--- config.mk ---
export PLATFORM = asap7
export DESIGN_NAME = testpoint_pulser
export DESIGN_NICKNAME = d
export VERILOG_FILES = /design/src/rtl/testpoint_pulser_pkg.sv /design/src/rtl/tp_edge_counter.sv /design/src/rtl/testpoint_pulser.sv
export SDC_FILE = /design/constraint.sdc
export NUM_CORES = 1
export LEC_CHECK = 0
export BUFFER_PORTS_ARGS = -buffer_cell BUFx2_ASAP7_75t_R
export CAP_MARGIN = 20
export CORE_AREA = 1 1 14.2 14.4
export CORNER = BC
export DETAILED_ROUTE_END_ITERATION = 10
export DIE_AREA = 0 0 15.2 15.4
export PLACE_DENSITY = 0.74
export REMOVE_ABC_BUFFERS = 1
export SYNTH_ARGS = -nofsm -noshare
export SYNTH_HDL_FRONTEND = slang
export SYNTH_HIERARCHICAL = 1
export SYNTH_MINIMUM_KEEP_SIZE = 0
export SYNTH_SLANG_ARGS = --single-unit
--- constraint.sdc ---
# times in ps, capacitances in fF
create_clock -name clk_i -period 300 [get_ports clk_i]
set_input_delay 45 -clock clk_i [delete_from_list [all_inputs] [get_ports clk_i]]
set_output_delay 45 -clock clk_i [all_outputs]
set_load 2 [all_outputs]
--- src/rtl/testpoint_pulser_pkg.sv ---
// rtl/testpoint_pulser_pkg.sv - shared state encoding and default widths for testpoint_pulser
package testpoint_pulser_pkg;

  localparam int CNT_W_DEF   = 16;
  localparam int BURST_W_DEF = 8;

  typedef enum logic [1:0] {
    ST_IDLE = 2'd0,
    ST_HIGH = 2'd1,
    ST_LOW  = 2'd2
  } state_e;

endpackage

--- src/rtl/tp_edge_counter.sv ---
// rtl/tp_edge_counter.sv - synchronizes an external line and counts its rising edges
module tp_edge_counter #(
  parameter int CNT_W = 8
) (
  input  logic             clk_i,
  input  logic             rst_ni,
  input  logic             sig_i,
  input  logic             clr_i,
  output logic [CNT_W-1:0] cnt_o
);

  logic             sync1_q, sync2_q, prev_q;
  logic [CNT_W-1:0] cnt_q, cnt_d;

  always_comb begin
    cnt_d = cnt_q;
    if (clr_i) begin
      cnt_d = '0;
    end else if (sync2_q && !prev_q) begin
      cnt_d = cnt_q + 1'b1;
    end
  end

  always_ff @(posedge clk_i) begin
    if (!rst_ni) begin
      sync1_q <= 1'b0;
      sync2_q <= 1'b0;
      prev_q  <= 1'b0;
      cnt_q   <= '0;
    end else begin
      sync1_q <= sig_i;
      sync2_q <= sync1_q;
      prev_q  <= sync2_q;
      cnt_q   <= cnt_d;
    end
  end

  assign cnt_o = cnt_q;

endmodule

--- src/rtl/testpoint_pulser.sv ---
// rtl/testpoint_pulser.sv - programmable single/burst/continuous pulse source for a board test line
// Optional readback (PROBE, ECHO_CNT, MISMATCH) enabled by TESTPOINT_PULSER_READBACK_EN.
module testpoint_pulser
  import testpoint_pulser_pkg::*;
#(
  parameter int CNT_W   = CNT_W_DEF,
  parameter int BURST_W = BURST_W_DEF
) (
  input  logic               clk_i,
  input  logic               rst_ni,
  input  logic               start_i,
  input  logic               abort_i,
  input  logic [CNT_W-1:0]   width_i,
  input  logic [CNT_W-1:0]   period_i,
  input  logic [BURST_W-1:0] count_i,
`ifdef TESTPOINT_PULSER_READBACK_EN
  input  logic               probe_i,
  output logic [BURST_W-1:0] echo_cnt_o,
  output logic               mismatch_o,
`endif
  output logic               pulse_o,
  output logic               busy_o,
  output logic               done_o,
  output logic [BURST_W-1:0] pulses_sent_o
);

  state_e             state_q, state_d;
  logic [CNT_W-1:0]   cnt_q, cnt_d;
  logic [CNT_W-1:0]   width_q, width_d;
  logic [CNT_W-1:0]   period_q, period_d;
  logic [BURST_W-1:0] count_q, count_d;
  logic [BURST_W-1:0] sent_q, sent_d;
  logic               pulse_q, pulse_d;
  logic               busy_q, busy_d;
  logic               done_q, done_d;
  logic               start_acc;
  logic [CNT_W-1:0]   low_m1;

  assign start_acc = (state_q == ST_IDLE) && start_i && !abort_i;
  // Low phase lasts max(PERIOD-WIDTH, 1) cycles; stored minus one for the down-counter.
  assign low_m1 = (period_q > width_q) ? (period_q - width_q - 1'b1) : '0;

  always_comb begin
    state_d  = state_q;
    cnt_d    = cnt_q;
    width_d  = width_q;
    period_d = period_q;
    count_d  = count_q;
    sent_d   = sent_q;
    pulse_d  = pulse_q;
    busy_d   = busy_q;
    done_d   = 1'b0;
    case (state_q)
      ST_IDLE: begin
        if (start_acc) begin
          sent_d = '0;
          if (width_i != '0) begin
            width_d  = width_i;
            period_d = period_i;
            count_d  = count_i;
            cnt_d    = width_i - 1'b1;
            sent_d   = BURST_W'(1);
            pulse_d  = 1'b1;
            busy_d   = 1'b1;
            state_d  = ST_HIGH;
          end else begin
            done_d = 1'b1;
          end
        end
      end
      ST_HIGH: begin
        if (abort_i || (cnt_q == '0 && count_q != '0 && sent_q == count_q)) begin
          pulse_d = 1'b0;
          busy_d  = 1'b0;
          done_d  = 1'b1;
          state_d = ST_IDLE;
        end else if (cnt_q == '0) begin
          pulse_d = 1'b0;
          cnt_d   = low_m1;
          state_d = ST_LOW;
        end else begin
          cnt_d = cnt_q - 1'b1;
        end
      end
      ST_LOW: begin
        if (abort_i) begin
          busy_d  = 1'b0;
          done_d  = 1'b1;
          state_d = ST_IDLE;
        end else if (cnt_q == '0) begin
          pulse_d = 1'b1;
          sent_d  = sent_q + 1'b1;
          cnt_d   = width_q - 1'b1;
          state_d = ST_HIGH;
        end else begin
          cnt_d = cnt_q - 1'b1;
        end
      end
      default: begin
        pulse_d = 1'b0;
        busy_d  = 1'b0;
        state_d = ST_IDLE;
      end
    endcase
  end

  always_ff @(posedge clk_i) begin
    if (!rst_ni) begin
      state_q  <= ST_IDLE;
      cnt_q    <= '0;
      width_q  <= '0;
      period_q <= '0;
      count_q  <= '0;
      sent_q   <= '0;
      pulse_q  <= 1'b0;
      busy_q   <= 1'b0;
      done_q   <= 1'b0;
    end else begin
      state_q  <= state_d;
      cnt_q    <= cnt_d;
      width_q  <= width_d;
      period_q <= period_d;
      count_q  <= count_d;
      sent_q   <= sent_d;
      pulse_q  <= pulse_d;
      busy_q   <= busy_d;
      done_q   <= done_d;
    end
  end

  assign pulse_o       = pulse_q;
  assign busy_o        = busy_q;
  assign done_o        = done_q;
  assign pulses_sent_o = sent_q;

`ifdef TESTPOINT_PULSER_READBACK_EN
  logic [BURST_W-1:0] echo_cnt;
  logic [1:0]         chk_dly_q, chk_dly_d;
  logic               mismatch_q, mismatch_d;

  tp_edge_counter #(.CNT_W(BURST_W)) u_echo (
    .clk_i (clk_i),
    .rst_ni(rst_ni),
    .sig_i (probe_i),
    .clr_i (start_acc),
    .cnt_o (echo_cnt)
  );

  // Compare two cycles after DONE so the last echoed edge has cleared the synchronizer.
  always_comb begin
    chk_dly_d  = start_acc ? 2'b00 : {chk_dly_q[0], done_q};
    mismatch_d = mismatch_q;
    if (start_acc) begin
      mismatch_d = 1'b0;
    end else if (chk_dly_q[1] && echo_cnt != sent_q) begin
      mismatch_d = 1'b1;
    end
  end

  always_ff @(posedge clk_i) begin
    if (!rst_ni) begin
      chk_dly_q  <= 2'b00;
      mismatch_q <= 1'b0;
    end else begin
      chk_dly_q  <= chk_dly_d;
      mismatch_q <= mismatch_d;
    end
  end

  assign echo_cnt_o = echo_cnt;
  assign mismatch_o = mismatch_q;
`endif

endmodule

--- asap7_excerpts/config.mk ---
# Excerpt of asap7/config.mk
# A value set with ?= is a default, which the design's own settings replace.
export DONT_USE_CELLS          = *x1p*_ASAP7* *xp*_ASAP7*
export DONT_USE_CELLS          += SDF* ICG*
export MIN_ROUTING_LAYER       ?= M2
export MIN_CLK_ROUTING_LAYER   ?= M4
export MAX_ROUTING_LAYER       ?= M7
--- asap7_excerpts/tech.lef ---
# Excerpt of asap7/lef/asap7_tech_1x_201209.lef
LAYER M1
  TYPE ROUTING ;
  DIRECTION VERTICAL ;
  PITCH 0.036 ;
  WIDTH 0.018 ;
END M1
LAYER M2
  TYPE ROUTING ;
  DIRECTION HORIZONTAL ;
  WIDTH 0.018 ;
  PITCH 0.045 0.036 ;
END M2
LAYER M3
  TYPE ROUTING ;
  DIRECTION VERTICAL ;
  PITCH 0.036 ;
  WIDTH 0.018 ;
END M3
LAYER M4
  TYPE ROUTING ;
  DIRECTION HORIZONTAL ;
  PITCH 0.048 ;
  WIDTH 0.024 ;
END M4
LAYER M5
  TYPE ROUTING ;
  DIRECTION VERTICAL ;
  PITCH 0.048 ;
  WIDTH 0.024 ;
END M5
LAYER M6
  TYPE ROUTING ;
  DIRECTION HORIZONTAL ;
  PITCH 0.064 ;
  WIDTH 0.032 ;
END M6
LAYER M7
  TYPE ROUTING ;
  DIRECTION VERTICAL ;
  PITCH 0.064 ;
  WIDTH 0.032 ;
  TYPE ROUTING ;
  DIRECTION VERTICAL ;
END M7
# Excerpt of asap7/lef/asap7sc7p5t_28_R_1x_220121a.lef
SITE asap7sc7p5t
  CLASS CORE ;
  SIZE 0.054 BY 0.270 ;
END asap7sc7p5t
--- asap7_excerpts/setRC.tcl ---
# Excerpt of asap7/setRC.tcl
# Resistance in kohm and capacitance in fF, per um of wire. Final timing uses extracted values instead.
set_layer_rc -layer M2 -resistance 4.62311E-02 -capacitance 1.84542E-01
set_layer_rc -layer M3 -resistance 3.63251E-02 -capacitance 1.53955E-01
set_layer_rc -layer M4 -resistance 2.03083E-02 -capacitance 1.89434E-01
set_layer_rc -layer M5 -resistance 1.93005E-02 -capacitance 1.71593E-01
set_layer_rc -layer M6 -resistance 1.18619E-02 -capacitance 1.76146E-01
set_layer_rc -layer M7 -resistance 1.25311E-02 -capacitance 1.47030E-01
set_wire_rc -signal -resistance 3.23151E-02 -capacitance 1.73323E-01
set_wire_rc -clock -resistance 5.13971E-02 -capacitance 1.44549E-01
--- asap7_excerpts/cells.lib ---
/* Excerpt of the cell library that the flow read, with its values unchanged. Cells: for some kinds
   of gate, the type with the most instances after synthesis of the first run. Some cells of the
   worst setup path after layout of the first run are included. Delay tables are given for some arcs
   of that path, cut to the rows and columns near its slews and loads. Where several tables fit an
   arc's edges, the slowest sets its delay; tables that set no delay on this path are left out.
   Units and nominal conditions, the same in each file, are given once. Other cells, attributes and
   tables are omitted. */
/* asap7/lib/NLDM/asap7sc7p5t_AO_RVT_FF_nldm_211120.lib.gz */
library (asap7sc7p5t_AO_RVT_FF_nldm_211120) {
  delay_model : table_lookup;
  capacitive_load_unit (1,ff);
  leakage_power_unit : "1pW";
  time_unit : "1ps";
  voltage_unit : "1V";
  nom_temperature : 0;
  nom_voltage : 0.77;
  operating_conditions (PVT_0P77V_0C) {
    process : 1;
    temperature : 0;
    voltage : 0.77;
  }
  lu_table_template (delay_template_7x7_x1) {
    variable_1 : input_net_transition;
    variable_2 : total_output_net_capacitance;
  }
  cell (AO211x2_ASAP7_75t_R) {
    area : 0.23328;
    pin (Y) {
      direction : output;
      function : "(A1 * A2) + (B) + (C)";
      timing () {
        related_pin : "A1";
        timing_sense : positive_unate;
        timing_type : combinational;
        cell_fall (delay_template_7x7_x1) {
          index_1 ("20, 40");
          index_2 ("5.76, 11.52");
          values ( \
            "26.0763, 33.2873", \
            "28.4669, 35.824" \
          );
        }
      }
    }
    pin (A1) {
      direction : input;
      capacitance : 0.99904;
      rise_capacitance : 0.983469;
      fall_capacitance : 0.99904;
    }
    pin (A2) {
      direction : input;
      capacitance : 0.946684;
      rise_capacitance : 0.937693;
      fall_capacitance : 0.946684;
    }
    pin (B) {
      direction : input;
      capacitance : 0.903784;
      rise_capacitance : 0.888468;
      fall_capacitance : 0.903784;
    }
    pin (C) {
      direction : input;
      capacitance : 0.944065;
      rise_capacitance : 0.944065;
      fall_capacitance : 0.942056;
    }
  }
}
/* asap7/lib/NLDM/asap7sc7p5t_INVBUF_RVT_FF_nldm_220122.lib.gz */
library (asap7sc7p5t_INVBUF_RVT_FF_nldm_211120) {
  lu_table_template (delay_template_7x7_x1) {
    variable_1 : input_net_transition;
    variable_2 : total_output_net_capacitance;
  }
  cell (INVx1_ASAP7_75t_R) {
    area : 0.04374;
    leakage_power () {
      value : 32.6162;
    }
    pin (Y) {
      direction : output;
      function : "!A";
      timing () {
        related_pin : "A";
        timing_sense : negative_unate;
        timing_type : combinational;
        cell_fall (delay_template_7x7_x1) {
          index_1 ("10, 20");
          index_2 ("1.44, 2.88, 5.76");
          values ( \
            "7.93671, 11.3697, 17.9746", \
            "10.1602, 14.3589, 21.2492" \
          );
        }
      }
    }
    pin (A) {
      direction : input;
      capacitance : 0.683716;
      rise_capacitance : 0.683678;
      fall_capacitance : 0.683716;
    }
  }
}
/* asap7/lib/NLDM/asap7sc7p5t_OA_RVT_FF_nldm_211120.lib.gz */
library (asap7sc7p5t_OA_RVT_FF_nldm_211120) {
  lu_table_template (delay_template_7x7_x1) {
    variable_1 : input_net_transition;
    variable_2 : total_output_net_capacitance;
  }
  cell (OA211x2_ASAP7_75t_R) {
    area : 0.11664;
    leakage_power () {
      value : 109.87;
    }
    pin (Y) {
      direction : output;
      function : "(A1 * B * C) + (A2 * B * C)";
      timing () {
        related_pin : "A2";
        timing_sense : positive_unate;
        timing_type : combinational;
        cell_fall (delay_template_7x7_x1) {
          index_1 ("5, 10, 20");
          index_2 ("1.44, 2.88");
          values ( \
            "22.2619, 25.0591", \
            "23.5575, 26.3436", \
            "26.6167, 29.4031" \
          );
        }
      }
    }
    pin (A1) {
      direction : input;
      capacitance : 0.541166;
      rise_capacitance : 0.536639;
      fall_capacitance : 0.541166;
    }
    pin (A2) {
      direction : input;
      capacitance : 0.570419;
      rise_capacitance : 0.570067;
      fall_capacitance : 0.570419;
    }
    pin (B) {
      direction : input;
      capacitance : 0.437017;
      rise_capacitance : 0.437017;
      fall_capacitance : 0.430291;
    }
    pin (C) {
      direction : input;
      capacitance : 0.447261;
      rise_capacitance : 0.447261;
      fall_capacitance : 0.439142;
    }
  }
}
/* asap7/lib/NLDM/asap7sc7p5t_SIMPLE_RVT_FF_nldm_211120.lib.gz */
library (asap7sc7p5t_SIMPLE_RVT_FF_nldm_250407) {
  lu_table_template (delay_template_7x7) {
    variable_1 : input_net_transition;
    variable_2 : total_output_net_capacitance;
  }
  cell (AND2x2_ASAP7_75t_R) {
    area : 0.08748;
    cell_leakage_power : 91.3895;
    leakage_power () {
      value : 91.3895;
    }
    pin (Y) {
      direction : output;
      function : "(A * B)";
    }
    pin (A) {
      direction : input;
      capacitance : 0.565527;
      rise_capacitance : 0.565527;
      fall_capacitance : 0.554236;
    }
    pin (B) {
      direction : input;
      capacitance : 0.577011;
      rise_capacitance : 0.576139;
      fall_capacitance : 0.577011;
    }
  }
  cell (FAx1_ASAP7_75t_R) {
    area : 0.20412;
    pin (CON) {
      direction : output;
      function : "(!A * !B) + (!A * !CI) + (!B * !CI)";
      timing () {
        related_pin : "CI";
        timing_sense : negative_unate;
        timing_type : combinational;
        when : "(A * !B)";
        cell_fall (delay_template_7x7) {
          index_1 ("5, 10, 20");
          index_2 ("1.44, 2.88");
          values ( \
            "14.0294, 19.9788", \
            "15.5025, 21.48", \
            "18.5059, 24.4997" \
          );
        }
      }
    }
    pin (SN) {
      direction : output;
      function : "(A * B * !CI) + (A * !B * CI) + (!A * B * CI) + (!A * !B * !CI)";
    }
    pin (A) {
      direction : input;
      capacitance : 2.04328;
      rise_capacitance : 2.04328;
      fall_capacitance : 2.0414;
    }
    pin (B) {
      direction : input;
      capacitance : 2.24198;
      rise_capacitance : 2.23871;
      fall_capacitance : 2.24198;
    }
    pin (CI) {
      direction : input;
      capacitance : 1.65129;
      rise_capacitance : 1.64904;
      fall_capacitance : 1.65129;
    }
  }
  cell (NAND2x1_ASAP7_75t_R) {
    area : 0.08748;
    pin (Y) {
      direction : output;
      function : "(!A) + (!B)";
      timing () {
        related_pin : "A";
        timing_sense : negative_unate;
        timing_type : combinational;
        cell_rise (delay_template_7x7) {
          index_1 ("10, 20");
          index_2 ("1.44, 2.88, 5.76");
          values ( \
            "11.4082, 15.3268, 23.0008", \
            "14.6909, 18.764, 26.4519" \
          );
        }
      }
    }
    pin (A) {
      direction : input;
      capacitance : 1.07898;
      rise_capacitance : 1.07898;
      fall_capacitance : 1.04531;
    }
    pin (B) {
      direction : input;
      capacitance : 1.08055;
      rise_capacitance : 1.07894;
      fall_capacitance : 1.08055;
    }
  }
  cell (OR3x1_ASAP7_75t_R) {
    area : 0.08748;
    pin (Y) {
      direction : output;
      function : "(A) + (B) + (C)";
      timing () {
        related_pin : "B";
        timing_sense : positive_unate;
        timing_type : combinational;
        cell_fall (delay_template_7x7) {
          index_1 ("5, 10, 20");
          index_2 ("2.88, 5.76");
          values ( \
            "26.0397, 33.4254", \
            "27.0857, 34.4821", \
            "29.2927, 36.6892" \
          );
        }
      }
    }
    pin (A) {
      direction : input;
      capacitance : 0.653695;
      rise_capacitance : 0.653695;
      fall_capacitance : 0.652467;
    }
    pin (B) {
      direction : input;
      capacitance : 0.613187;
      rise_capacitance : 0.60146;
      fall_capacitance : 0.613187;
    }
    pin (C) {
      direction : input;
      capacitance : 0.646268;
      rise_capacitance : 0.633163;
      fall_capacitance : 0.646268;
    }
  }
  cell (XNOR2x2_ASAP7_75t_R) {
    area : 0.16038;
    cell_leakage_power : 154.365;
    leakage_power () {
      value : 154.365;
    }
    pin (Y) {
      direction : output;
      function : "(A * B) + (!A * !B)";
    }
    pin (A) {
      direction : input;
      capacitance : 1.08224;
      rise_capacitance : 1.07583;
      fall_capacitance : 1.08224;
    }
    pin (B) {
      direction : input;
      capacitance : 1.01434;
      rise_capacitance : 1.01434;
      fall_capacitance : 0.918217;
    }
  }
}
/* asap7/lib/NLDM/asap7sc7p5t_SEQ_RVT_FF_nldm_220123.lib */
library (asap7sc7p5t_SEQ_RVT_FF_nldm_220123) {
  lu_table_template (delay_template_7x7) {
    variable_1 : input_net_transition;
    variable_2 : total_output_net_capacitance;
  }
  cell (DFFHQNx1_ASAP7_75t_R) {
    area : 0.2916;
    leakage_power () {
      value : 150.698;
    }
    pin (QN) {
      direction : output;
      function : "IQN";
      timing () {
        related_pin : "CLK";
        timing_sense : non_unate;
        timing_type : rising_edge;
        cell_rise (delay_template_7x7) {
          index_1 ("5, 10, 20");
          index_2 ("1.44, 2.88, 5.76");
          values ( \
            "37.0862, 42.5329, 51.6495", \
            "38.6193, 44.0722, 53.2093", \
            "41.225, 46.6707, 55.7888" \
          );
        }
      }
    }
    pin (CLK) {
      direction : input;
      capacitance : 0.52201;
      rise_capacitance : 0.517449;
      fall_capacitance : 0.52201;
    }
    pin (D) {
      direction : input;
      capacitance : 0.62135;
      rise_capacitance : 0.62135;
      fall_capacitance : 0.619256;
    }
    ff (IQN,IQNN) {
      clocked_on : "CLK";
      next_state : "!D";
    }
  }
}
# --- Word-level counts from Yosys, hierarchy flattened ---
# Index checks and enable logic that the tools add are counted.
totals:
  reg_bits: 69
  input_bits: 44
  output_inout_bits: 11
  elab_cells: 81
op_classes:
  n_addsub: 6
  order_cmp: 1
  n_eq_ne: 12
  n_mux: 35
  reduce_logical: 18
op_table:
  columns: ["operator", "n"]
  rows:
  - ["$mux W16", 7]
  - ["$sub A16 B1 Y16 const B", 4]
  - ["$pmux W16 S3", 1]
  - ["$mux W8", 3]
  - ["$gt A16 B16 Y1", 1]
  - ["$logic_not A16 Y1", 1]
  - ["$pmux W8 S2", 1]
  - ["$reduce_bool A16 Y1", 1]
  - ["$sub A16 B16 Y16", 1]
  - ["$mux W1", 13]
  - ["$mux W2", 6]
  - ["$ne A2 B2 Y1 const B", 6]
  - ["$reduce_and A4 Y1", 3]
  - ["$reduce_and A5 Y1", 2]
  - ["$pmux W1 S3", 3]
  - ["$add A8 B1 Y8 const B", 1]
  - ["$eq A8 B8 Y1", 1]
  - ["$reduce_bool A8 Y1", 1]
  - ["$ne A3 B3 Y1 const B", 2]
  - ["$pmux W2 S3", 1]
  - ["$logic_and A1 B1 Y1", 4]
  - ["$reduce_and A3 Y1", 1]
  - ["$reduce_bool A3 Y1", 1]
  - ["$eq A2 B1 Y1 const B", 1]
  - ["6 further kinds", 6]

# --- Depth between registers and ports, before layout ---
# Gate-level depths: netlist of the first run.
logic_depth:
  depth_word: 6
  depth_mapped: 11
  mapped_depth_nobuf: 10

# --- Least setup slack after synthesis of the first run ---
# OpenSTA, ideal clock, no wires.
synth_timing:
  kind: "register to register"
  startpoint: "reg width_q[1]"
  endpoint: "reg cnt_q[9]"
  setup_time_ps: 15.2
  t_arrival_ps: 262.8
  required_ps: 284.8
  setup_slack_ps: 22.0
  path_stages_with_launch: 11
  n_path_buf: 1
  period_less_slack_ps: 278.0
  path_cell_list: "DFFHQNx1 > INVx1 > FAx1 > MAJx2 > OA211x2 > OR3x1 > AO211x2 > BUFx3 > AND2x2 > AND4x1 > OA31x2"
synth_via:
  elab_chain_len: 6
  elab_cells_between_ends: 10
  cone_classes: "3 x add/sub; 1 x order compare; 6 x mux"
synth_lines:
  columns: ["element", "line_no", "source"]
  rows:
  - ["start: declaration", "testpoint_pulser.sv:29", "logic [CNT_W-1:0] width_q, width_d;"]
  - ["start signal: assignment", "testpoint_pulser.sv:121", "width_q <= width_d;"]
  - ["$sub A16 B16 Y16", "testpoint_pulser.sv:41", "assign low_m1 = (period_q > width_q) ? (period_q - width_q - 1'b1) : '0;"]
  - ["$sub A16 B1 Y16", "testpoint_pulser.sv:41", null]
  - ["$mux W16", "testpoint_pulser.sv:41", null]
  - ["$mux W16", "testpoint_pulser.sv:77", "end else if (cnt_q == '0) begin"]
  - ["$mux W16", "testpoint_pulser.sv:72", "if (abort_i || (cnt_q == '0 && count_q != '0 && sent_q == count_q)) begin"]
  - ["$pmux W16 S3 (*)", "testpoint_pulser.sv:53", "case (state_q)"]
  - ["end signal: assignment", "testpoint_pulser.sv:120", "cnt_q <= cnt_d;"]
  - ["end: declaration", "testpoint_pulser.sv:28", "logic [CNT_W-1:0] cnt_q, cnt_d;"]
# Every way passes the cells marked *; elsewhere a longest branch is shown, timed or not. The select of a mux whose other input is x is not followed.
# A chain may end at the register's enable or synchronous reset.

# --- Worst setup path after layout of the first run ---
layout_timing:
  startpoint: "reg period_q[0]"
  endpoint: "reg cnt_q[4]"
layout_via:
  elab_chain_len: 6
  elab_cells_between_ends: 7
  cone_classes: "2 x add/sub; 1 x order compare; 4 x mux"
layout_lines:
  columns: ["element", "line_no", "source"]
  rows:
  - ["start: declaration", "testpoint_pulser.sv:30", "logic [CNT_W-1:0] period_q, period_d;"]
  - ["start signal: assignment", "testpoint_pulser.sv:122", "period_q <= period_d;"]
  - ["$sub A16 B16 Y16", "testpoint_pulser.sv:41", null]
  - ["$sub A16 B1 Y16", "testpoint_pulser.sv:41", null]
  - ["$mux W16 (*)", "testpoint_pulser.sv:41", null]
  - ["$mux W16 (*)", "testpoint_pulser.sv:77", null]
  - ["$mux W16 (*)", "testpoint_pulser.sv:72", null]
  - ["$pmux W16 S3 (*)", "testpoint_pulser.sv:53", null]
# Marked as above.

# --- Cells and area after synthesis of the first run, for the excerpt's cell types ---
synth_cell_usage:
  columns: ["lib_cell", "n", "total_area_um2"]
  rows:
  - ["DFFHQNx1", 69, 20.120]
  - ["OA211x2", 66, 7.698]
  - ["XNOR2x2", 51, 8.179]
  - ["INVx1", 51, 2.231]
  - ["AND2x2", 50, 4.374]
  - ["NAND2x1", 46, 4.024]
  - ["OR3x1", 30, 2.624]
  - ["AO211x2", 1, 0.233]
  - ["FAx1", 1, 0.204]
  - ["other types (32)", 334, 35.852]
  - ["total", 699, 85.541]

# --- Cell delays on the worst setup path of the routed design of the first run ---
# Extracted parasitics: loads include the wires, and delays are computed at the effective capacitance, not at the whole load.
layout_path_start:
  kind: "register to register"
  launch_clock_arrival_ps: 48.1
layout_path_arcs:
  columns: ["lib_cell", "pins", "edge_in_out", "wire_delay_in_ps", "input_slew_ps", "load_cap_fF", "arc_delay_ps"]
  rows:
  - ["DFFHQNx1", "CLK to QN", "rise to rise", 0.0, 17.7, 1.86, 42.2]
  - ["INVx1", "A to Y", "rise to fall", 0.0, 20.0, 2.18, 12.3]
  - ["NAND2x1", "A to Y", "fall to rise", 0.1, 15.7, 1.72, 14.0]
  - ["FAx1", "CI to CON", "rise to fall", 0.1, 17.7, 2.20, 20.9]
  - ["MAJx2", "C to Y", "fall to fall", 0.2, 34.3, 2.27, 27.5]
  - ["OA211x2", "A2 to Y", "fall to fall", 0.3, 11.4, 1.43, 23.9]
  - ["OR3x1", "B to Y", "fall to fall", 0.3, 11.1, 3.61, 29.1]
  - ["AO211x2", "A1 to Y", "fall to fall", 0.3, 23.3, 10.08, 31.5]
  - ["OA211x2", "B to Y", "fall to fall", 1.0, 30.8, 0.84, 32.9]
  - ["OR3x1", "A to Y", "fall to fall", 0.1, 9.7, 0.62, 18.8]
  - ["OA211x2", "A2 to Y", "fall to fall", 0.0, 7.9, 0.70, 21.6]
layout_path_end:
  t_arrival_ps: 325.2
  required_ps: 347.4
  setup_slack_ps: 22.2

==> impl_metrics.py, run 1 <==
metrics = {
    "power_and_ir_drop": {
        "switching_share_pct": 35.0,
        "cellInternalPower_uw": 853,
        "p_leak_uw": 0.0649,
        "p_clk_share_pct": 20.2,
        "powerDensity_mw_per_mm2": 14100,
        "p_comb_share_pct": 47.1,
        "netSwitchingPower_uw": 459,
        "ir_drop_mv": 3.09,
        "seqPwrFrac_pct": 32.7,
    },
    "floorplanning": {
        "initial_utilization_pct": 49.3,
        "core-area_um2": 174,
        "fp.dieW_um": 15.2,
        "num_rows": 49,
        "dieArea_um2": 234,
        "dieHeight_um": 15.4,
        "ioPinCount": 55,
    },
    "cts": {
        "h-tree-depth": 3,
        "cts.path.max_buffers": 2,
        "cts_tree": "done",
        "clk-insertion-delay-late_ps": 48,
        "holdBufCountCts": 0,
        "cts_buffers": 9,
        "cts.sinks": 69,
        "clock-root-buffer": "BUFx4",
        "clkTransAtPathRegs_ps": 18,
        "ctsResizeCount": 0,
        "cts_setup_buffers": 0,
    },
    "critical_path": {
        "r2r-end": "cnt_q[4]$_SDFFE_PN0P_",
        "crit_type": "reg2reg",
        "critical_path.endpoint_type": "register",
        "r2r_start": "period_q[0]$_SDFFE_PN0P_",
        "rr_worst_depth": 10,
        "worst-path-max-fanout": 14,
        "required_ps": 347,
        "reg2reg_slack_ps": 22,
        "crit_arrival_ps": 325,
        "cp-start-kind": "register",
    },
    "detailed_routing": {
        "wl_m3_um": 984,
        "routed_wl_um": 1960,
        "wl_m4_um": 188,
        "drt-wirelength-per-cell_um": 2.30,
        "vias_per_cell": 7.92,
        "drtAntennaViolNets": 0,
        "drc_errors": 0,
        "wl_m2_um": 725,
        "num_vias": 6734,
        "drt_pass1_iterations": 4,
        "dr.first_iter.drc_count": 235,
        "highest_layer": "M5",
    },
    "layout": {
        "final_nets": 793,
        "fin_cells": 850,
        "drive_gt1_share_pct": 49.6,
        "nFillCells": 903,
        "utilization_pct": 53.7,
        "diodes": 0,
        "final_area_um2": 93.2,
        "area_growth_syn_to_layout_pct": 8.93,
    },
    "synth": {
        "syn_area_um2": 85.5,
        "synth_adder_area_share_pct": 0.545,
        "synth_cells": 699,
        "synth-simple-area-share_pct": 28.9,
        "synth_seq_area_share_pct": 23.5,
        "yosys.area_share.xor_xnor_pct": 12.0,
        "synth-seq-cells": 69,
        "async_flop_share_pct": 0,
        "synth_compound_area_share_pct": 28.1,
        "yosysUniqueCellTypes": 41,
        "synth.avg_cell_area_um2": 0.122,
        "synth_comb_area_leader": "simple AND/OR/NAND/NOR gates",
        "yosys_warnings": 32,
        "synth-main-ff-cell": "DFFHQNx1",
    },
    "sta": {
        "final_hold_viol_count": 0,
        "rsz0062_at_grt": "no",
        "setup_tns_ps": 0,
        "finalMaxSlewViolations": 0,
        "max-slew-margin-rel_pct": 73.7,
        "timing.hold.ws_ps": 14.9,
        "skew_ps": 3.03,
        "min_period_ps": 278,
        "tightest_slew_ps": 84.1,
        "setup_viol": 0,
        "fmax_mhz": 3600,
        "final.period_utilization_pct": 92.6,
    },
    "job": {
        "cap_violations": 0,
    },
    "place": {
        "dp_cells": 835,
        "port_buffers": 54,
        "gp_congestion": 0.621,
        "placed_cell_area_um2": 91.4,
        "dpl.hpwl_um": 1530,
    },
    "global_route": {
        "grt_pass1_wl_um": 3070,
        "grt_usage_pct": 10.2,
        "grt_max_degree": 43,
        "grt-ovfl-total": 0,
        "grt_pass1_vias": 6315,
    },
    "worst_hold_path": {
        "hold_class": "in2reg",
        "hold_end": "count_q[6]$_SDFFE_PN0P_",
        "hold_path_depth": 2,
        "hold_start": "count_i[6]",
    },
    "run_status": {
        "status": "finished clean",
    },
}
## area by class of cell
class / count / area, um2 / share of cell area, %
Tap cell: 98 / 2.86 / 3.07
Multi-Input combinational cell: 532 / 59.5 / 63.8
Timing Repair Buffer: 84 / 6.68 / 7.17
Sequential cell: 69 / 20.1 / 21.6
Inverter: 52 / 2.29 / 2.46
Clock inverter: 2 / 0.175 / 0.188
Clock buffer: 13 / 1.57 / 1.69
## registers in the layout, indices dropped and copies added, names as in the netlist
name	cells
pulses_sent_o	8
cnt_q	16
period_q	16
width_q	16
done_o	1
count_q	8
state_q	2
pulse_o	1
busy_o	1
## placed cells by master (no fill, tap or decap), types with 5 or more instances in the layout
cell type / Yosys / final
XNOR2x2: 51 / 51
BUFx3: 5 / 28
BUFx2: 38 / 55
OR2x2: 40 / 40
OA21x2: 37 / 37
DFFHQNx1: 69 / 69
OA211x2: 66 / 66
XOR2x2: 13 / 13
AND3x1: 33 / 33
NAND2x1: 46 / 46
AO22x1: 7 / 7
OA31x2: 6 / 6
OAI21x1: 9 / 9
AND4x1: 27 / 27
AND2x2: 50 / 50
AOI221x1: 5 / 5
AO32x1: 6 / 6
BUFx4: 0 / 9
AO21x1: 32 / 32
OR4x1: 8 / 8
NOR3x1: 5 / 5
INVx1: 51 / 51
OR3x1: 30 / 30
AOI21x1: 9 / 9
NOR2x1: 10 / 10
AND5x1: 11 / 11
AO221x1: 13 / 13
## cells in the mapped netlist, types with 2 or more instances
master	count	share of area, %
OR5x1	2	0.27
MAJx2	2	0.31
INVx1	51	2.6
AO31x2	2	0.55
AOI21x1	9	1.2
BUFx3	5	0.51
AO21x1	32	3.3
AO22x1	7	1.1
AND2x2	50	5.1
NOR3x1	5	0.94
AO32x1	6	0.82
OA211x2	66	9.0
XNOR2x2	51	9.6
OA21x2	37	4.4
OAI21x1	9	1.2
AND4x1	27	3.2
AND5x1	11	1.5
BUFx6f	3	0.51
AO221x1	13	2.2
AOI221x1	5	1.2
AOI211x1	3	0.61
NOR2x1	10	1.0
BUFx2	38	3.2
OR3x1	30	3.1
AND3x1	33	3.4
OR2x2	40	4.1
OA31x2	6	1.5
XOR2x2	13	2.4
OR4x1	8	0.95
NAND2x1	46	4.7
DFFHQNx1	69	24
## logic make-up after synthesis
group / after synthesis
simple gates: 265
buf+inv: 98
flops: 69
xor+xnor: 64
compound gates: 200
fa+ha+maj: 3
## power by group through the flow
stage,Sequential (uW),Clock (uW),Combinational (uW)
3_3_place_gp,440,0,608
2_1_floorplan,445,0,511
3_5_place_dp,441,0,613
5_1_grt,431,278,641
4_1_cts,429,268,615
6_report,429,265,618
## how the worst max path moves through the flow
stage,from,endpoint,slack (ps),cells past startpoint
3_3_place_gp,period_q[0]$_SDFFE_PN0P_,cnt_q[4]$_SDFFE_PN0P_,20,10
3_5_place_dp,period_q[0]$_SDFFE_PN0P_,cnt_q[4]$_SDFFE_PN0P_,19,10
5_1_grt,period_q[0]$_SDFFE_PN0P_,cnt_q[4]$_SDFFE_PN0P_,12,10
6_report,period_q[0]$_SDFFE_PN0P_,cnt_q[4]$_SDFFE_PN0P_,22,10
2_1_floorplan,cnt_q[0]$_SDFFE_PN0P_,cnt_q[15]$_SDFFE_PN0P_,-103,8
4_1_cts,period_q[0]$_SDFFE_PN0P_,cnt_q[4]$_SDFFE_PN0P_,24,10
## layer usage
metal | vias up | track usage (%)
M1 | 2622 | -
M2 | 3671 | 23.2
M3 | 380 | 20.5
M4 | 61 | 2.44
M5 | 0 | 3.30
M6 | 0 | 0
M7 | - | 0
## stage by stage
step	total power, uW	worst slack, ps
finish	1310	22.2
global placement	1050	19.8
detailed placement	1050	18.7
floorplan	956	-103
global route	1350	12.1
CTS	1310	23.6
## worst max-delay path, cell delays in order, from the launching register on
cell and delay (ps):
DFFHQNx1 42, INVx1 12, NAND2x1 14, FAx1 21, MAJx2 28, OA211x2 24, OR3x1 29, AO211x2 32
OA211x2 33, OR3x1 19, OA211x2 22
Power figures use the tool's default switching activity.
==> run 2, diff against run 1 <==
--- a/config.mk
+++ b/config.mk
@@ -5,12 +5,13 @@
 export SDC_FILE = /design/constraint.sdc
 export NUM_CORES = 1
 export LEC_CHECK = 0
+export ABC_CLOCK_PERIOD_IN_PS = 289
 export BUFFER_PORTS_ARGS = -buffer_cell BUFx2_ASAP7_75t_R
 export CAP_MARGIN = 20
-export CORE_AREA = 1 1 14.2 14.4
+export CORE_AREA = 1 1 10.4 19.8
 export CORNER = BC
 export DETAILED_ROUTE_END_ITERATION = 10
-export DIE_AREA = 0 0 15.2 15.4
+export DIE_AREA = 0 0 11.4 20.8
 export PLACE_DENSITY = 0.74
 export REMOVE_ABC_BUFFERS = 1
 export SYNTH_ARGS = -nofsm -noshare
==> constraint.sdc (replaced) <==
# times in ps, capacitances in fF
create_clock -name clk_i -period 289 [get_ports clk_i]
set_input_delay 43.35 -clock clk_i [delete_from_list [all_inputs] [get_ports clk_i]]
set_output_delay 43.35 -clock clk_i [all_outputs]
set_load 2 [all_outputs]
==> run 2 against run 1 <==
Compared with the run above:
- sequential cell count stayed put
- global-route usage is 0.45 points higher
- combinational power is 9.4% higher
- maximum frequency is 1.7% higher
- sequential share of layout area is 0.65 points lower
- register-to-register slack worse by 6 ps
- sequential power is 2% higher
- worst setup slack worse by 6.4 ps
- critical endpoint unchanged
==> impl_metrics.py, run 2 (synthesis results as in run 1) <==
metrics = {
    "sta": {
        "fin_ws_ps": 15.8,
        "tightest_slew_ps": 110,
        "skew_ps": 3.11,
        "finalMaxSlewViolations": 0,
        "rsz0062_at_grt": "no",
        "setup_tns_ps": 0,
        "timing.hold.ws_ps": 14.6,
        "max-slew-margin-rel_pct": 65.5,
        "final_hold_viol_count": 0,
        "final.period_utilization_pct": 94.5,
        "setup_viol": 0,
        "min_period_ps": 273,
        "fmax_mhz": 3660,
    },
    "layout": {
        "area_growth_syn_to_layout_pct": 12.3,
        "final_nets": 808,
        "nFillCells": 925,
        "drive_gt1_share_pct": 50.7,
        "largestRegisters": "cnt_q: 16 flops, period_q: 16 flops, width_q: 16 flops",
        "diodes": 0,
        "mostFrequentLayoutCells": "DFFHQNx1, OA211x2, BUFx2",
        "final_common_cell": "DFFHQNx1",
    },
    "cts": {
        "cts.path.max_buffers": 2,
        "h-tree-depth": 3,
        "cts_buffers": 9,
        "cts.sinks": 69,
        "clkTransAtPathRegs_ps": 17,
        "clock-root-buffer": "BUFx4",
        "ctsResizeCount": 0,
        "cts_setup_buffers": 0,
        "cts_tree": "done",
        "clk-insertion-delay-late_ps": 48,
        "holdBufCountCts": 0,
    },
    "detailed_routing": {
        "drt-wirelength-per-cell_um": 2.35,
        "drt_pass1_iterations": 4,
        "dr.first_iter.drc_count": 177,
        "num_vias": 6927,
        "vias_per_cell": 7.65,
        "drtAntennaViolNets": 0,
        "drc_errors": 0,
        "routed_wl_um": 2130,
    },
    "floorplanning": {
        "ioPinCount": 55,
        "fp.dieW_um": 11.4,
        "dieHeight_um": 20.8,
        "core-area_um2": 174,
        "num_rows": 69,
        "dieArea_um2": 237,
        "initial_utilization_pct": 49.1,
    },
    "critical_path": {
        "crit_arrival_ps": 318,
        "cp-start-kind": "register",
        "required_ps": 334,
        "worst-path-max-fanout": 14,
        "critical_path.endpoint_type": "register",
        "crit_type": "reg2reg",
    },
    "global_route": {
        "grt-ovfl-total": 0,
        "grt_pass1_wl_um": 3210,
        "grt_pass1_vias": 6479,
        "grt_max_degree": 46,
        "grt_usage_pct": 10.6,
    },
    "power_and_ir_drop": {
        "p_comb_share_pct": 47.1,
        "p_clk_share_pct": 22.2,
        "switching_share_pct": 34.0,
        "powerDensity_mw_per_mm2": 14900,
        "cellInternalPower_uw": 947,
        "netSwitchingPower_uw": 487,
        "seqPwrFrac_pct": 30.6,
        "ir_drop_mv": 3.58,
        "p_leak_uw": 0.0669,
    },
    "place": {
        "gp_congestion": 0.590,
        "post-place-ws_ps": 13.0,
        "dpl.hpwl_um": 1720,
        "port_buffers": 54,
    },
    "job": {
        "cap_violations": 0,
    },
    "run_status": {
        "status": "finished clean",
    },
    "worst_hold_path": {
        "hold_class": "in2reg",
    },
}
run 2: worst max-delay path: stages (launching register included):
cell and delay (ps):
DFFHQNx1 45, INVx1 23, FAx1 23, MAJx2 28, OA211x2 23, OR3x1 24
AO211x2 30, OA211x2 33, OR3x1 19, OA211x2 22
run 2: power groups by stage:
| stage | combinational [uW] | sequential, uW | clock, uW |
|---|---|---|---|
| after detailed placement | 667 | 452 | 0 |
| after floorplan | 530 | 462 | 0 |
| final | 676 | 439 | 319 |
| after global routing | 693 | 441 | 330 |
| after global placement | 663 | 451 | 0 |
| after CTS | 669 | 439 | 321 |
run 2: cell type report:
| cell class | count | area [um2] | area share [%] |
|---|---|---|---|
| Sequential cell | 69 | 20.1 | 20.9 |
| Clock inverter | 1 | 0.0729 | 0.0759 |
| Timing Repair Buffer | 99 | 7.99 | 8.32 |
| Clock buffer | 15 | 2.08 | 2.17 |
| Multi-Input combinational cell | 532 | 59.5 | 61.9 |
| Inverter | 52 | 2.29 | 2.38 |
| Tap cell | 138 | 4.02 | 4.19 |
run 2: path summary, 6_finish.rpt:
kind | endpoint | depth (start not counted) | slack (ps) | startpoint
worst min-delay path | count_q[2]$_SDFFE_PN0P_ | 2 | 15 | count_i[2]
worst max-delay path | cnt_q[4]$_SDFFE_PN0P_ | 9 | 16 | width_q[1]$_SDFFE_PN0P_
worst min register to register | cnt_q[3]$_SDFFE_PN0P_ | 2 | 53 | cnt_q[3]$_SDFFE_PN0P_
worst max register to register | cnt_q[4]$_SDFFE_PN0P_ | 9 | 16 | width_q[1]$_SDFFE_PN0P_
run 2: through the flow:
step           util (%)  instance area [um2]  std cells  power (uW)
6_report           55.2                 96.1        906        1430
5_1_grt            55.2                 96.1        906        1460
4_1_cts            55.2                 96.1        906        1430
3_5_place_dp       54.0                 93.9        890        1120
3_3_place_gp       54.0                 93.9        890        1110
2_1_floorplan         -                 81.9        653         992
run 2: layer usage:
layer / part of all wire [%] / routed length (um) / track usage (%) / vias to the layer above
M5: 5.5 / 116 / 4.70 / 0
M6: 0 / 0 / 0 / 0
M7: 0 / 0 / 0 / -
M2: 30 / 629 / 17.4 / 3800
M3: 58 / 1240 / 26.4 / 388
M4: 6.5 / 139 / 1.99 / 86
M1: - / - / - / 2653
==> run 3, diff against run 2 <==
--- a/config.mk
+++ b/config.mk
@@ -12,7 +12,7 @@
 export CORNER = BC
 export DETAILED_ROUTE_END_ITERATION = 10
 export DIE_AREA = 0 0 11.4 20.8
-export PLACE_DENSITY = 0.74
+export PLACE_DENSITY = 0.7
 export REMOVE_ABC_BUFFERS = 1
 export SYNTH_ARGS = -nofsm -noshare
 export SYNTH_HDL_FRONTEND = slang
==> run 3 against run 2 <==
Compared with the run above:
- critical path depth increased by 1
- sequential share of layout area fell by 0.17 points
- utilization increased by 0.46 points
- sequential power barely moved
- cell area up 0.83%
- global-route usage rose by 0.79 points
- clock-buffer cell count shrank 1
- sequential cell count did not move
- clock power rose by 6%
- critical endpoint unchanged
- highest routed layer unchanged
- worst hold slack worse by 2.6 ps
==> impl_metrics.py, run 3 (synthesis results as in run 1) <==
metrics = {
    "critical_path": {
        "worst-path-max-fanout": 14,
        "r2r_start": "period_q[0]$_SDFFE_PN0P_",
        "crit_arrival_ps": 323,
        "cp-start-kind": "register",
        "required_ps": 337,
        "crit_type": "reg2reg",
        "crit_start": "period_q[0]$_SDFFE_PN0P_",
        "critical_path.endpoint_type": "register",
    },
    "sta": {
        "skew_ps": 3.42,
        "finalMaxSlewViolations": 0,
        "fmax_mhz": 3650,
        "rsz0062_at_grt": "no",
        "final.period_utilization_pct": 94.9,
        "tightest_slew_ps": 61.4,
        "setup_viol": 0,
        "fin_ws_ps": 14.7,
        "max-slew-margin-rel_pct": 80.8,
        "final_hold_viol_count": 0,
        "min_period_ps": 274,
    },
    "cts": {
        "cts_setup_buffers": 0,
        "holdBufCountCts": 0,
        "cts_tree": "done",
        "clock-root-buffer": "BUFx4",
        "ctsResizeCount": 0,
        "h-tree-depth": 3,
        "cts.path.max_buffers": 2,
        "clk-insertion-delay-late_ps": 50,
        "clkTransAtPathRegs_ps": 18,
        "cts_buffers": 9,
        "cts.sinks": 69,
    },
    "floorplanning": {
        "dieArea_um2": 237,
        "initial_utilization_pct": 49.1,
        "ioPinCount": 55,
        "core-area_um2": 174,
        "fp.dieW_um": 11.4,
        "dieHeight_um": 20.8,
        "num_rows": 69,
    },
    "global_route": {
        "grt-ovfl-total": 0,
        "grt_pass1_wl_um": 3390,
        "grt_usage_pct": 11.4,
        "grt_max_degree": 38,
        "grt_pass1_vias": 6695,
    },
    "detailed_routing": {
        "drt-wirelength-per-cell_um": 2.48,
        "num_vias": 6997,
        "routed_wl_um": 2270,
        "drc_errors": 0,
        "drtAntennaViolNets": 0,
        "dr.first_iter.drc_count": 184,
        "drt_pass1_iterations": 4,
        "vias_per_cell": 7.66,
    },
    "power_and_ir_drop": {
        "ir_drop_mv": 4.77,
        "p_comb_share_pct": 46.7,
        "seqPwrFrac_pct": 30.2,
        "cellInternalPower_uw": 949,
        "p_leak_uw": 0.0679,
        "powerDensity_mw_per_mm2": 15000,
        "netSwitchingPower_uw": 504,
        "switching_share_pct": 34.7,
        "p_clk_share_pct": 23.2,
    },
    "worst_hold_path": {
        "hold_class": "in2reg",
        "hold_start": "count_i[5]",
    },
    "layout": {
        "final_nets": 816,
        "largestRegisters": "cnt_q: 16 flops, period_q: 16 flops, width_q: 16 flops",
        "diodes": 0,
        "final_common_cell": "DFFHQNx1",
        "final_area_um2": 96.9,
        "drive_gt1_share_pct": 51.2,
        "area_growth_syn_to_layout_pct": 13.2,
        "mostFrequentLayoutCells": "DFFHQNx1, OA211x2, BUFx2",
        "fin_cells": 914,
    },
    "place": {
        "placed_cell_area_um2": 94.6,
        "dpl.hpwl_um": 1840,
        "dp_cells": 898,
        "gp_congestion": 0.645,
        "port_buffers": 54,
        "post-place-ws_ps": 14.1,
    },
    "job": {
        "cap_violations": 0,
    },
    "run_status": {
        "status": "finished clean",
    },
}
## run 3: worst max-delay path, cell delays in order, from the launching register on
cell and delay, ps:
DFFHQNx1 43, INVx1 13, NAND2x1 14, FAx1 21, MAJx2 28, OA211x2 22, OR3x1 24, AO211x2 30
OA211x2 34, OR3x1 19, OA211x2 22
## run 3: through the flow
| step | hold WS [ps] | TNS [ps] | total power [uW] | utilization [%] |
|---|---|---|---|---|
| 3_5_place_dp | 52.7 | 0 | 1120 | 54.4 |
| 5_1_grt | 8.33 | 0 | 1480 | 55.7 |
| 3_3_place_gp | 51.0 | 0 | 1110 | 54.4 |
| 6_report | 12.1 | 0 | 1450 | 55.7 |
| 4_1_cts | 10.7 | 0 | 1450 | 55.7 |
| 2_1_floorplan | 42.8 | -1446 | 992 | - |
## run 3: power by group through the flow
| stage | clock network, uW | logic [uW] | registers, uW |
|---|---|---|---|
| after floorplan | 0 | 530 | 462 |
| after global placement | 0 | 663 | 451 |
| after detailed placement | 0 | 670 | 451 |
| after CTS | 336 | 672 | 438 |
| after global routing | 347 | 696 | 440 |
| final | 337 | 679 | 438 |
## run 3: layout make-up
cell class	instances	area [um2]
Tap cell	138	4.02
Inverter	52	2.29
Timing Repair Buffer	107	8.69
Multi-Input combinational cell	532	59.5
Clock inverter	2	0.204
Fill cell	978	77.2
Clock buffer	14	2.06
Sequential cell	69	20.1
## run 3: path summary, 6_finish.rpt
check        cells after the start  slack, ps                      end
min                              2         12  count_q[5]$_SDFFE_PN0P_
min reg2reg                      2         53    cnt_q[3]$_SDFFE_PN0P_
max                             10         15    cnt_q[4]$_SDFFE_PN0P_
max reg2reg                     10         15    cnt_q[4]$_SDFFE_PN0P_
## run 3: routing by layer
metal | vias up | routed length (um) | global-route usage [%]
M4 | 98 | 125 | 2.21
M1 | 2669 | - | -
M3 | 382 | 1330 | 28.4
M5 | 0 | 177 | 6.45
M6 | 0 | 0 | 0
M2 | 3848 | 639 | 17.4
M7 | - | 0 | 0
